## src/rtl/idli_uart_m_if.sv

```systemverilog
// Core-side bus of the UART peripheral: slice counter, TX write and RX read
// handshakes, and the status flags the core polls.
//   master : core side (drives ctr, requests and write slices)
//   slave  : UART side (drives read slices and status flags)
interface idli_uart_m_if;
  logic [1:0] i_uart_ctr;      // slice counter; slice n is on the bus when ctr==n
  logic       i_uart_tx_en;    // TX write request, sampled at ctr==0
  logic [3:0] i_uart_slice;    // TX write data slice, LSB slice first
  logic       o_uart_tx_full;  // TX holding buffer occupied
  logic       i_uart_rx_en;    // RX read request, sampled at ctr==0
  logic [3:0] o_uart_slice;    // RX read data slice
  logic       o_uart_rx_vld;   // RX buffer holds an unread byte
  logic       o_uart_rx_err;   // sticky framing/overrun error

  modport master (
    output i_uart_ctr, i_uart_tx_en, i_uart_slice, i_uart_rx_en,
    input  o_uart_tx_full, o_uart_slice, o_uart_rx_vld, o_uart_rx_err
  );

  modport slave (
    input  i_uart_ctr, i_uart_tx_en, i_uart_slice, i_uart_rx_en,
    output o_uart_tx_full, o_uart_slice, o_uart_rx_vld, o_uart_rx_err
  );
endinterface

```

## src/rtl/idli_uart_m.sv

```systemverilog
// 8N1 UART peripheral on the core's nibble-serial data path.
//   TX: a 4-slice write delivers a 16-bit word; its low byte is framed onto
//       o_uart_tx through a one-entry holding buffer (double-buffered).
//   RX: frames from i_uart_rx land in a one-entry buffer read as 4 slices.
// Ports:
//   i_top_gck   core clock
//   i_top_rst_n async active-low reset
//   bus         core-side bus (idli_uart_m_if.slave)
//   i_uart_rx   asynchronous serial input
//   o_uart_tx   serial output, idle high
module idli_uart_m #(
  parameter int unsigned CLK_PER_BIT = 16
) (
  input  logic           i_top_gck,
  input  logic           i_top_rst_n,
  idli_uart_m_if.slave   bus,
  input  logic           i_uart_rx,
  output logic           o_uart_tx
);

  localparam int unsigned     CW        = $clog2(CLK_PER_BIT);
  localparam logic [CW-1:0]   BIT_LAST  = CW'(CLK_PER_BIT - 1);
  localparam logic [CW-1:0]   HALF_LAST = CW'(CLK_PER_BIT / 2 - 1);

  typedef enum logic [1:0] {ST_IDLE, ST_START, ST_DATA, ST_STOP} state_t;

  logic ctr0, ctr1, ctr3;
  assign ctr0 = (bus.i_uart_ctr == 2'd0);
  assign ctr1 = (bus.i_uart_ctr == 2'd1);
  assign ctr3 = (bus.i_uart_ctr == 2'd3);

  // ---------------- TX write path ----------------
  logic       wr_q;
  logic [7:0] tx_buf_q;
  logic       tx_full_q;
  logic       tx_set;

  always_ff @(posedge i_top_gck or negedge i_top_rst_n) begin
    if (!i_top_rst_n) begin
      wr_q     <= 1'b0;
      tx_buf_q <= '0;
    end else begin
      if (ctr0 && bus.i_uart_tx_en && !tx_full_q) begin
        wr_q          <= 1'b1;
        tx_buf_q[3:0] <= bus.i_uart_slice;
      end else if (wr_q && ctr1) begin
        tx_buf_q[7:4] <= bus.i_uart_slice;
      end
      if (wr_q && ctr3) wr_q <= 1'b0;
    end
  end

  assign tx_set = wr_q && ctr3;

  // ---------------- TX FSM ----------------
  state_t        tx_state_q;
  logic [CW-1:0] tx_cnt_q;
  logic [2:0]    tx_bit_q;
  logic [7:0]    tx_sh_q;
  logic          tx_q;
  logic          tx_load;

  // A full buffer is taken either from idle or on the last stop-bit cycle,
  // so consecutive frames abut. A write can only complete while the buffer
  // is empty, so tx_set and tx_load never coincide.
  assign tx_load = tx_full_q &&
                   ((tx_state_q == ST_IDLE) ||
                    (tx_state_q == ST_STOP && tx_cnt_q == BIT_LAST));

  always_ff @(posedge i_top_gck or negedge i_top_rst_n) begin
    if (!i_top_rst_n) begin
      tx_state_q <= ST_IDLE;
      tx_cnt_q   <= '0;
      tx_bit_q   <= '0;
      tx_sh_q    <= '0;
      tx_q       <= 1'b1;
      tx_full_q  <= 1'b0;
    end else if (tx_load) begin
      tx_sh_q    <= tx_buf_q;
      tx_full_q  <= 1'b0;
      tx_state_q <= ST_START;
      tx_cnt_q   <= '0;
      tx_q       <= 1'b0;
    end else begin
      if (tx_set) tx_full_q <= 1'b1;
      case (tx_state_q)
        ST_START: begin
          if (tx_cnt_q == BIT_LAST) begin
            tx_cnt_q   <= '0;
            tx_bit_q   <= '0;
            tx_state_q <= ST_DATA;
            tx_q       <= tx_sh_q[0];
          end else begin
            tx_cnt_q <= tx_cnt_q + 1'b1;
          end
        end
        ST_DATA: begin
          if (tx_cnt_q == BIT_LAST) begin
            tx_cnt_q <= '0;
            if (tx_bit_q == 3'd7) begin
              tx_state_q <= ST_STOP;
              tx_q       <= 1'b1;
            end else begin
              tx_bit_q <= tx_bit_q + 1'b1;
              tx_sh_q  <= {1'b0, tx_sh_q[7:1]};
              tx_q     <= tx_sh_q[1];
            end
          end else begin
            tx_cnt_q <= tx_cnt_q + 1'b1;
          end
        end
        ST_STOP: begin
          if (tx_cnt_q == BIT_LAST) begin
            tx_cnt_q   <= '0;
            tx_state_q <= ST_IDLE;
          end else begin
            tx_cnt_q <= tx_cnt_q + 1'b1;
          end
        end
        default: tx_state_q <= ST_IDLE;
      endcase
    end
  end

  assign o_uart_tx          = tx_q;
  assign bus.o_uart_tx_full = tx_full_q;

  // ---------------- RX input path ----------------
  logic [1:0] sync_q;
  logic       rx_prev_q;
  logic       rx_s;
  logic       rx_fall;

  always_ff @(posedge i_top_gck or negedge i_top_rst_n) begin
    if (!i_top_rst_n) begin
      sync_q    <= '1;
      rx_prev_q <= 1'b1;
    end else begin
      sync_q    <= {sync_q[0], i_uart_rx};
      rx_prev_q <= sync_q[1];
    end
  end

  assign rx_s    = sync_q[1];
  assign rx_fall = rx_prev_q && !rx_s;

  // ---------------- RX FSM ----------------
  state_t        rx_state_q;
  logic [CW-1:0] rx_cnt_q;
  logic [2:0]    rx_bit_q;
  logic [7:0]    rx_sh_q;
  logic          rx_stop_smp, rx_push, rx_ferr;

  always_ff @(posedge i_top_gck or negedge i_top_rst_n) begin
    if (!i_top_rst_n) begin
      rx_state_q <= ST_IDLE;
      rx_cnt_q   <= '0;
      rx_bit_q   <= '0;
      rx_sh_q    <= '0;
    end else begin
      case (rx_state_q)
        ST_IDLE: begin
          if (rx_fall) begin
            rx_state_q <= ST_START;
            rx_cnt_q   <= '0;
            rx_bit_q   <= '0;
          end
        end
        ST_START: begin
          // Mid-bit check of the start bit; high means a glitch.
          if (rx_cnt_q == HALF_LAST) begin
            rx_cnt_q   <= '0;
            rx_state_q <= rx_s ? ST_IDLE : ST_DATA;
          end else begin
            rx_cnt_q <= rx_cnt_q + 1'b1;
          end
        end
        ST_DATA: begin
          if (rx_cnt_q == BIT_LAST) begin
            rx_cnt_q <= '0;
            rx_sh_q  <= {rx_s, rx_sh_q[7:1]};
            if (rx_bit_q == 3'd7) rx_state_q <= ST_STOP;
            else                  rx_bit_q   <= rx_bit_q + 1'b1;
          end else begin
            rx_cnt_q <= rx_cnt_q + 1'b1;
          end
        end
        ST_STOP: begin
          // Leaves at mid stop bit so an immediately following start edge is seen.
          if (rx_cnt_q == BIT_LAST) begin
            rx_cnt_q   <= '0;
            rx_state_q <= ST_IDLE;
          end else begin
            rx_cnt_q <= rx_cnt_q + 1'b1;
          end
        end
        default: rx_state_q <= ST_IDLE;
      endcase
    end
  end

  assign rx_stop_smp = (rx_state_q == ST_STOP) && (rx_cnt_q == BIT_LAST);
  assign rx_push     = rx_stop_smp && rx_s;
  assign rx_ferr     = rx_stop_smp && !rx_s;

  // ---------------- RX buffer and read ----------------
  logic       rd_q;
  logic       rx_vld_q, rx_err_q;
  logic [7:0] rx_byte_q;
  logic       rx_pop, rd_act;

  assign rx_pop = rd_q && ctr3;

  always_ff @(posedge i_top_gck or negedge i_top_rst_n) begin
    if (!i_top_rst_n) begin
      rd_q      <= 1'b0;
      rx_vld_q  <= 1'b0;
      rx_err_q  <= 1'b0;
      rx_byte_q <= '0;
    end else begin
      if (ctr0 && bus.i_uart_rx_en) rd_q <= 1'b1;
      else if (ctr3)                rd_q <= 1'b0;

      // A pop in the same cycle frees the entry for the incoming byte.
      if (rx_push && (!rx_vld_q || rx_pop)) begin
        rx_byte_q <= rx_sh_q;
        rx_vld_q  <= 1'b1;
      end else if (rx_pop) begin
        rx_vld_q <= 1'b0;
      end

      // Setting has priority over the read clear.
      if (rx_ferr || (rx_push && rx_vld_q && !rx_pop)) rx_err_q <= 1'b1;
      else if (rx_pop)                                  rx_err_q <= 1'b0;
    end
  end

  // The read is live combinationally in its ctr==0 cycle, before rd_q rises.
  assign rd_act = rd_q || (ctr0 && bus.i_uart_rx_en);

  always_comb begin
    bus.o_uart_slice = '0;
    if (rd_act && rx_vld_q) begin
      case (bus.i_uart_ctr)
        2'd0:    bus.o_uart_slice = rx_byte_q[3:0];
        2'd1:    bus.o_uart_slice = rx_byte_q[7:4];
        default: bus.o_uart_slice = '0;
      endcase
    end
  end

  assign bus.o_uart_rx_vld = rx_vld_q;
  assign bus.o_uart_rx_err = rx_err_q;

endmodule
```

## src/flat_wrapper.sv

```systemverilog
// flat-port wrapper written by rule: the top's interface ports become plain ports
module idli_uart_m_flat 
#(
  parameter int unsigned CLK_PER_BIT = 16
)
  (i_top_gck, i_top_rst_n, i_uart_rx, o_uart_tx, bus_i_uart_ctr, bus_i_uart_tx_en, bus_i_uart_slice, bus_i_uart_rx_en, bus_o_uart_tx_full, bus_o_uart_slice, bus_o_uart_rx_vld, bus_o_uart_rx_err);
  idli_uart_m_if bus_i ();
  input  logic i_top_gck;
  input  logic i_top_rst_n;
  input  logic i_uart_rx;
  output logic o_uart_tx;
  input wire logic [$bits(bus_i.i_uart_ctr)-1:0] bus_i_uart_ctr;
  input wire logic [$bits(bus_i.i_uart_tx_en)-1:0] bus_i_uart_tx_en;
  input wire logic [$bits(bus_i.i_uart_slice)-1:0] bus_i_uart_slice;
  input wire logic [$bits(bus_i.i_uart_rx_en)-1:0] bus_i_uart_rx_en;
  output wire logic [$bits(bus_i.o_uart_tx_full)-1:0] bus_o_uart_tx_full;
  output wire logic [$bits(bus_i.o_uart_slice)-1:0] bus_o_uart_slice;
  output wire logic [$bits(bus_i.o_uart_rx_vld)-1:0] bus_o_uart_rx_vld;
  output wire logic [$bits(bus_i.o_uart_rx_err)-1:0] bus_o_uart_rx_err;
  assign bus_i.i_uart_ctr = bus_i_uart_ctr;
  assign bus_i.i_uart_tx_en = bus_i_uart_tx_en;
  assign bus_i.i_uart_slice = bus_i_uart_slice;
  assign bus_i.i_uart_rx_en = bus_i_uart_rx_en;
  assign bus_o_uart_tx_full = bus_i.o_uart_tx_full;
  assign bus_o_uart_slice = bus_i.o_uart_slice;
  assign bus_o_uart_rx_vld = bus_i.o_uart_rx_vld;
  assign bus_o_uart_rx_err = bus_i.o_uart_rx_err;
  idli_uart_m #(.CLK_PER_BIT(CLK_PER_BIT)) u_core (.i_top_gck(i_top_gck), .i_top_rst_n(i_top_rst_n), .bus(bus_i), .i_uart_rx(i_uart_rx), .o_uart_tx(o_uart_tx));
endmodule
```

## config.mk

```make
export PLATFORM = asap7
export DESIGN_NAME = idli_uart_m_flat
export DESIGN_NICKNAME = d
export VERILOG_FILES = /design/src/rtl/idli_uart_m_if.sv /design/src/rtl/idli_uart_m.sv /design/src/flat_wrapper.sv
export SDC_FILE = /design/constraint.sdc
export NUM_CORES = 1
export LEC_CHECK = 0
export BUFFER_PORTS_ARGS = -buffer_cell BUFx2_ASAP7_75t_R
export CORE_ASPECT_RATIO = 1.75
export CORE_MARGIN = 0.75
export CORE_UTILIZATION = 61
export CORNER = TC
export DETAILED_ROUTE_END_ITERATION = 8
export GPL_TIMING_DRIVEN = 0
export PLACE_DENSITY = 0.82
export SLEW_MARGIN = 20
export SYNTH_ARGS = -nofsm -noshare
export SYNTH_HDL_FRONTEND = slang
export SYNTH_SLANG_ARGS = --single-unit
```

## constraint.sdc

```tcl
# times in ps, capacitances in fF
create_clock -name i_top_gck -period 300 [get_ports i_top_gck]
set_input_delay 15 -clock i_top_gck [delete_from_list [all_inputs] [get_ports i_top_gck]]
set_output_delay 15 -clock i_top_gck [all_outputs]
set_load 2 [all_outputs]
```

======== Word-level counts from Yosys, hierarchy flattened ========
Cells that the tools add are included.
storage, ports and cells
  flip-flop bits (word level) ............. 59
  bits in latches ......................... 0
  RAM bits ................................ 0
  memory bits (read-only) ................. 0
  bits of input ports ..................... 11
  output and inout port bits .............. 8
  word-level logic and storage cells ...... 148
  memories kept ........................... 0
operators by class
  add/sub/neg operators ................... 4
  multipliers ............................. 0
  div/mod/pow operators ................... 0
  order comparisons ....................... 0
  equal/unequal tests ..................... 27
  shift operators ......................... 0
  mux-type cells .......................... 48
  bitwise operators ....................... 2
  reductions and logical operators ........ 48
operators by type and width
  kind                                           count
  2-to-1 mux 8 bit                               4
  2-to-1 mux 4 bit                               7
  2-to-1 mux 2 bit                               11
  nonzero test 2 bit                             10
  2-to-1 mux 3 bit                               6
  logical AND 1 bit                              16
  != test 2 x 1 -> 1 bit, second input constant  7
  2-to-1 mux 1 bit                               13
  one-hot mux 3 bit (2 select lines)             2
  one-hot mux 4 bit (3 select lines)             1
  == test 2 bit, second input constant           5
  AND reduction 5 bit                            2
  != test 3 x 1 -> 1 bit, second input constant  3
  adder 4 x 1 -> 4 bit, second input constant    2
  == test 4 bit, second input constant           2
  one-hot mux 2 bit (4 select lines)             1
  one-hot mux 4 bit (2 select lines)             1
  AND reduction 4 bit                            2
  adder 3 x 1 -> 3 bit, second input constant    2
  == test 2 x 1 -> 1 bit, second input constant  3
  == test 3 bit, second input constant           2
  zero test 2 bit                                3
  != test 2 bit, second input constant           3
  one-hot mux 2 bit (3 select lines)             1
  11 further kinds                               20

======== Longest topological paths before layout ========
Gate-level depths: netlist of run 1.
  depth after elaboration ................. 7
  depth in mapped cells ................... 7

======== Worst setup path before layout of run 1 ========
OpenSTA, ideal clock, no wires.
  path type ............................... flip-flop to flip-flop
  from .................................... register u_core.rx_cnt_q[0]
  to ...................................... register u_core.rx_bit_q[1]
  library setup time ...................... 28.2 ps
  arrival time ............................ 240.4 ps
  slack ................................... 31.4 ps
  stages on the path, launching flop included .. 6
  clock period less this slack ............ 268.6 ps
  cell sequence ........................... DFFASRHQNx1 > OR4x1 > BUFx2 > OR4x1 > OR4x1 > OAI21x1
on the way
  cells in the longest elaborated chain, start to end .. 3
RTL lines
  element                           line                RTL
  from (decl)                       idli_uart_m.sv:149  logic [CW-1:0] rx_cnt_q;
  from (signal assigned)            idli_uart_m.sv:175  rx_cnt_q <= rx_cnt_q + 1'b1;
  from (signal assigned)            idli_uart_m.sv:185  rx_cnt_q <= rx_cnt_q + 1'b1;
  from (signal assigned)            idli_uart_m.sv:194  rx_cnt_q <= rx_cnt_q + 1'b1;
  == test 4 bit                     idli_uart_m.sv:179  if (rx_cnt_q == BIT_LAST) begin
  != test 2 x 1 -> 1 bit (no line)  --
  AND reduction 4 bit (no line)     --
  to (signal assigned)              idli_uart_m.sv:183  else rx_bit_q <= rx_bit_q + 1'b1;
  to (decl)                         idli_uart_m.sv:150  logic [2:0] rx_bit_q;
Every way passes these cells.
A chain may end at the register's enable or synchronous reset.

======== Worst setup path in the final report of run 1 ========
  from .................................... register u_core.tx_cnt_q[1]
  to ...................................... register u_core.tx_sh_q[7]
on the way
  cells in the longest elaborated chain, start to end .. 6
  elaborated cells between the ends (all ways) .. 9
RTL lines
  element                                                                        line                                  RTL
  from (decl)                                                                    idli_uart_m.sv:57                     logic [CW-1:0] tx_cnt_q;
  from (signal assigned)                                                         idli_uart_m.sv:94                     tx_cnt_q <= tx_cnt_q + 1'b1;
  from (signal assigned)                                                         idli_uart_m.sv:109                    tx_cnt_q <= tx_cnt_q + 1'b1;
  from (signal assigned)                                                         idli_uart_m.sv:117                    tx_cnt_q <= tx_cnt_q + 1'b1;
  == test 4 bit (*)                                                              idli_uart_m.sv:68, idli_uart_m.sv:98
  logical AND 1 bit                                                              idli_uart_m.sv:68                     (tx_state_q == ST_STOP && tx_cnt_q == BIT_LAST));
  logical OR 1 bit                                                               idli_uart_m.sv:67                     ((tx_state_q == ST_IDLE) ||
  logical AND 1 bit                                                              idli_uart_m.sv:66                     assign tx_load = tx_full_q &&
  != test 2 x 1 -> 1 bit (no line) / nonzero test 2 bit (equally long branches)  --
  AND reduction 3 bit (no line)                                                  --
  to (signal assigned)                                                           idli_uart_m.sv:79                     tx_sh_q <= tx_buf_q;
  to (signal assigned)                                                           idli_uart_m.sv:105                    tx_sh_q <= {1'b0, tx_sh_q[7:1]};
  to (decl)                                                                      idli_uart_m.sv:59                     logic [7:0] tx_sh_q;
Every way passes the cells marked *; elsewhere a longest branch is shown, timed or not.

==> results of run 1 <==
area by class of cell:
| type | instances | area [µm²] |
|---|---|---|
| sequential | 59 | 22.4 |
| tap | 82 | 2.39 |
| multi-input combinational | 186 | 19.5 |
| tie | 59 | 2.58 |
| buffer | 16 | 1.31 |
| inverter | 37 | 1.62 |
| clock buffer | 13 | 1.31 |
| timing repair buffer | 37 | 3.19 |
| fill | 370 | 16.9 |
cell usage after synthesis (all sizes together):
master	number
AND2	11
OA211	8
NOR3	5
NAND2	27
OA31	1
OA21	27
INV	37
AO32	1
TIEHI	1
NOR2	8
AOI211	2
NAND3	1
AO22	1
AOI21	18
AND4	9
AO21	12
OR4	13
OR3	12
BUF	16
OR2	5
AND3	4
OAI21	10
AO221	2
OA22	1
OR5	3
XNOR2	1
AOI22	1
DFFASRHQN	59
OAI22	2
OA222	1
worst register-to-register path, stage delays in order, from the launching register on:
cell	delay [ps]
DFFASRHQNx1	80
OR4x2	67
OAI22x1	52
BUFx4f	41
INVx1	15
OAI21x1	12
final timing paths:
check | depth (start not counted) | endpoint | slack [ps] | from
worst max-delay path | 5 | u_core.tx_sh_q[7]$_DFFE_PN0P_ | 15 | u_core.tx_cnt_q[1]$_DFFE_PN0P_
worst min-delay path | 4 | u_core.sync_q[0]$_DFF_PN1_ | 5 | i_uart_rx
worst max register to register | 5 | u_core.tx_sh_q[7]$_DFFE_PN0P_ | 15 | u_core.tx_cnt_q[1]$_DFFE_PN0P_
worst min register to register | 1 | u_core.sync_q[1]$_DFF_PN1_ | 48 | u_core.sync_q[0]$_DFF_PN1_
max in group asynchronous | 4 | u_core.o_uart_tx$_DFFE_PN1P_ | 252 | i_top_rst_n
min in group asynchronous | 4 | u_core.tx_buf_q[7]$_DFFE_PN0P_ | 7 | i_top_rst_n
registers in the layout, indices dropped and copies added, names as in the netlist:
register                   cells
u_core.tx_buf_q                8
u_core.o_uart_tx               1
u_core.tx_sh_q                 8
u_core.sync_q                  2
u_core.bus.o_uart_rx_vld       1
u_core.rx_prev_q               1
u_core.rx_cnt_q                4
u_core.tx_cnt_q                4
u_core.tx_state_q              2
u_core.rx_byte_q               8
u_core.bus.o_uart_rx_err       1
u_core.rx_sh_q                 8
u_core.rd_q                    1
u_core.rx_state_q              2
u_core.bus.o_uart_tx_full      1
u_core.tx_bit_q                3
u_core.wr_q                    1
u_core.rx_bit_q                3
per-stage QoR:
step	setup WS (ps)	cell area, µm²	hold slack [ps]	util
after floorplan	31.4	47.3	-11.7	-
after global placement	14.3	51.0	20.4	0.718
after detailed placement	12.2	51.7	20.9	0.727
after CTS	15.3	54.2	4.55	0.762
after global routing	8.20	54.2	2.48	0.762
final	15.4	54.2	5.48	0.762
metal layers:
layer | up-vias | wire length [µm] | share of wire | GRT usage
M1 | 1183 | - | - | -
M7 | - | 0 | 0 | 0
M2 | 1799 | 238 | 0.31 | 0.205
M6 | 0 | 0 | 0 | 0
M3 | 157 | 465 | 0.60 | 0.243
M5 | 0 | 19 | 0.024 | 0.0383
M4 | 22 | 54 | 0.069 | 0.0254
report_power, final:
| group | leakage, nW | internal [W] | total (W) | switching, W |
|---|---|---|---|---|
| clock network | 1.52 | 0.0000745 | 0.000148 | 0.0000739 |
| logic | 28.4 | 0.0000959 | 0.000198 | 0.000102 |
| registers | 10.2 | 0.000264 | 0.000312 | 0.0000478 |
logic make-up after synthesis:
kind of cell | share of synthesized area
xor gates and xnor gates | 0.00358
AOI/OAI and AO/OA | 0.220
and+or+nand+nor | 0.211
buffers and inverters | 0.0654
DFF | 0.499
other | 0.000976
==> results.md, run 1 <==
* Status: finished clean
* CTS H-tree depth at 3
* Total track usage at 0.106
* First-pass GRT wire length at 1350 µm
* DRC viols at 0
* CP max FO at 10
* Chip width at about 8 µm
* Full die area at approximately 100 µm²
* Root Buffer Master: BUFx4
* Synth top area cells: DFFASRHQNx1 50%, OA21x2 6.2%, NAND2x1 5.3%
* N_diodes at 0
* Post-synth cell types at 34
* Max clock buf depth at 2
* Clock Latency Late Sink at ~60 ps
* CTS Hold Bufs at 17
* Total number of vias at ~3200
* IO Pins at 19
* Post-Layout Cell Count at between 400 and 500
* Synth area leader: DFFASRHQNx1
* Drt first pass iters at 3
* Placeable Area at between 70 and 80 µm²
* Skew final at 3.09 ps
* Layout cell share with drive strength beyond 1 at 0.300
* Crit-path leading delay family: flip-flops
* Effective utilization at floorplan at 0.630
* Ys Warns at 1
* Tcrit/Tclk final at 0.949
* Worst-Margin Slew at 105 ps
* Worst path slowest cell: DFFASRHQNx1
* Dpl cells at about 460
* Std cell rows at between 40 and 50
* Buf/Inv on CP at 2
* CTS Buf Count at 9
* Post-DRT Antenna Nets at 0
* Vias in the first global route at 2999
* Critical path class: register to register
* Synth top area share at 0.499
* Synth-to-layout area growth at 21.1%
* Number of synthesized register bits at just under 60
* Max-Cap Viols at 0
* Hold WC Path Type: input port to register
* Final hold violation count at 0
* Worst-path cell chain: OR4x2 > OAI22x1 > BUFx4f > INVx1 > OAI21x1
* Die height at between 10 and 15 µm
* Register area share after synthesis at 0.499
* Design Power at approximately 0.00066 W
* Max stage delay on crit path at about 80 ps
* Routed Wire Length at 778 µm
* Number of gates resized after CTS at 0
* I/O Buffers at 18
* Setup Viol. Count Final at 0
* Peak VDD IR at 3.36 mV
* Final nets at approximately 420
* Post-Syn Area at 44.8 µm²
* Vias per cell at roughly 6.5
* 1st-iter DRT viols at roughly 50
* Most frequent cells in the layout: 59 x DFFASRHQNx1, 59 x TIEHIx1, 50 x BUFx2, 37 x INVx1
* Gr ovfl total at 0
* Cells after synthesis at roughly 300
* CTS tree: done
* CP Data Arrival Time at 326 ps
* Reg clk slew, reported paths at ~19 ps
* Setup TNS Final at 0 ps
* Largest net degree at the start of global routing at 26
* Avg Inst Size Synth at around 0.15 µm²
* CP endpoint kind: register
* Avg WL per Cell at 1.59 µm
* CP required at between 300 and 400 ps
* RSZ-0062 raised after global routing: no
* Crit path time final at about 280 ps
* Max transition margin at 0.673
* Fin. max-slew vios at 0
* P per Cell Area at between 10000 and 15000 nW/µm²
* Sinks on Clock Net at a little under 60
* Fmax at ~3500 MHz
* GPL Wtd Cong at between 0.5 and 0.6
* Crit start category: register
* Post-CTS setup repair buffer count at 0
* Hpwl dp at 576 µm
* Lkg Pwr at around 40 nW
(Power assumes the default switching activity.)
==> run 2: changes to the inputs <==
--- a/config.mk
+++ b/config.mk
@@ -12,6 +12,7 @@
 export CORNER = TC
 export DETAILED_ROUTE_END_ITERATION = 8
 export GPL_TIMING_DRIVEN = 0
+export HOLD_SLACK_MARGIN = 8.0
 export PLACE_DENSITY = 0.82
 export SLEW_MARGIN = 20
 export SYNTH_ARGS = -nofsm -noshare
==> run 2 against run 1 <==
Effect of this change: sequential power is essentially flat; sequential share of layout area shrank 0.22 points; critical path depth is the same; core utilization grew 0.41 points; register-to-register slack is essentially flat; highest routed layer unchanged; die area is the same; largest cell class unchanged.
==> results.md, run 2 (same netlist as run 1, synthesis figures left out) <==
* Status: finished clean
* Number of gates resized after CTS at 0
* Drt first pass iters at 3
* Total track usage at 0.107
* CTS H-tree depth at 3
* CTS Buf Count at 9
* Routed Wire Length at about 800 µm
* Final nets at 420
* Largest net degree at the start of global routing at 26
* Crit start category: register
* # fillers at between 300 and 400
* Avg WL per Cell at around 1.6 µm
* Max clock buf depth at 2
* Chip width at 7.98 µm
* Full die area at 102 µm²
* Clock Latency Late Sink at 61 ps
* Worst-Margin Slew at around 110 ps
* Multi-input logic area at 19.5 µm²
* Final setup margin at 15.7 ps
* Pre-CTS WS at roughly 12 ps
* Synth-to-layout area growth at 21.7%
* Placed instance area at roughly 52 µm²
* Placeable Area at 71.1 µm²
* Vias in the first global route at between 3000 and 4000
* Fmax at between 3000 and 4000 MHz
* Skew final at roughly 3.2 ps
* Die height at roughly 13 µm
* Peak VDD IR at around 3.4 mV
* Max-Cap Viols at 0
* I/O Buffers at 18
* GPL Wtd Cong at 0.571
* Final hold violation count at 0
* First-pass GRT wire length at ~1400 µm
* 1st-iter DRT viols at 49
* Lkg Pwr at a little over 40 nW
* Vias per cell at approximately 6.5
* Std cell rows at between 40 and 50
* Final instance area at 54.5 µm²
* CP required at approximately 340 ps
* Max transition margin at 0.669
* Root Buffer Master: BUFx4
* CTS tree: done
* IO Pins at 19
* Setup TNS Final at 0 ps
* CP max FO at 10
* Effective utilization at floorplan at 0.630
* Routed M4 length at around 53 µm
* DRC viols at 0
* CP endpoint kind: register
* M3 WL at around 470 µm
* Tcrit/Tclk final at 0.948
* CP Data Arrival Time at between 300 and 400 ps
* Crit path time final at 284 ps
* Hold WC Path Type: input port to register
* Hpwl dp at approximately 580 µm
* P per Cell Area at 12100 nW/µm²
* Layout cell share with drive strength beyond 1 at 0.307
* Sequential Area at about 22 µm²
* Sinks on Clock Net at about 60
* Post-DRT Antenna Nets at 0
* Setup Viol. Count Final at 0
* Fin. max-slew vios at 0
* N_diodes at 0
* Reg clk slew, reported paths at roughly 18 ps
* Most frequent cells in the layout: 59 x DFFASRHQNx1, 59 x TIEHIx1, 54 x BUFx2, 37 x INVx1
* Routed length on M2 at between 200 and 250 µm
* Critical path class: register to register
* RSZ-0062 raised after global routing: no
* Total number of vias at 3196
* Gr ovfl total at 0
[run 2: cell count changes in the layout (fill, tap and decap cells not counted)]
cell / change
BUFx2: +4
[run 2: report_power, final]
| part | total, W | switching, W | internal (W) | leakage [nW] |
|---|---|---|---|---|
| Sequential | 0.000312 | 0.0000477 | 0.000264 | 10.2 |
| Combinational | 0.000199 | 0.000102 | 0.0000966 | 28.7 |
| Clock | 0.000149 | 0.0000743 | 0.0000745 | 1.52 |
[run 2: routing by layer]
| metal | GRT usage | vias to the layer above | part of all wire |
|---|---|---|---|
| M1 | - | 1191 | - |
| M2 | 0.206 | 1833 | 0.31 |
| M3 | 0.247 | 146 | 0.60 |
| M4 | 0.0258 | 26 | 0.067 |
| M5 | 0.0383 | 0 | 0.024 |
| M6 | 0 | 0 | 0 |
| M7 | 0 | - | 0 |
[run 2: stage by stage]
| step | power (W) | util | std cells | hold WS [ps] |
|---|---|---|---|---|
| floorplan | 0.000477 | - | 357 | -11.7 |
| global placement | 0.000501 | 0.718 | 457 | 20.4 |
| detailed placement | 0.000509 | 0.727 | 459 | 20.9 |
| CTS | 0.000659 | 0.767 | 493 | 8.89 |
| global route | 0.000682 | 0.767 | 493 | 8.79 |
| finish | 0.000660 | 0.767 | 493 | 10.6 |
[run 2: cell type report]
| class | instances | share of cell area |
|---|---|---|
| plain buffers | 16 | 0.0241 |
| tie cells | 59 | 0.0473 |
| repair buffers | 41 | 0.0639 |
| inverters | 37 | 0.0297 |
| clock buffers | 13 | 0.0241 |
| well taps | 82 | 0.0439 |
| flip-flops and latches | 59 | 0.410 |
| multi-input cells | 186 | 0.357 |
[run 2: what timing repair did]
action	CTS	global route
setup buffers	0	0
hold buffers	21	0
endpoints found under the hold margin	70	0
setup endpoints to repair	0	0
[run 2: path summary, 6_finish.rpt]
check                                               startpoint                             end  slack, ps  cells after the start
worst max-delay path            u_core.tx_cnt_q[1]$_DFFE_PN0P_   u_core.tx_sh_q[7]$_DFFE_PN0P_         16                      5
worst min-delay path                       bus_i_uart_slice[3]  u_core.tx_buf_q[3]$_DFFE_PN0P_         11                      4
worst max register to register  u_core.tx_cnt_q[1]$_DFFE_PN0P_   u_core.tx_sh_q[7]$_DFFE_PN0P_         16                      5
worst min register to register      u_core.sync_q[0]$_DFF_PN1_      u_core.sync_q[1]$_DFF_PN1_         49                      1
max in group asynchronous                          i_top_rst_n    u_core.o_uart_tx$_DFFE_PN1P_        237                      5
min in group asynchronous                          i_top_rst_n  u_core.tx_buf_q[7]$_DFFE_PN0P_         22                      5
[run 2: critical path: stages (launching register included)]
cell         delay [ps]
DFFASRHQNx1          80
OR4x2                67
OAI22x1              51
BUFx4f               40
INVx1                12
OAI21x1              12
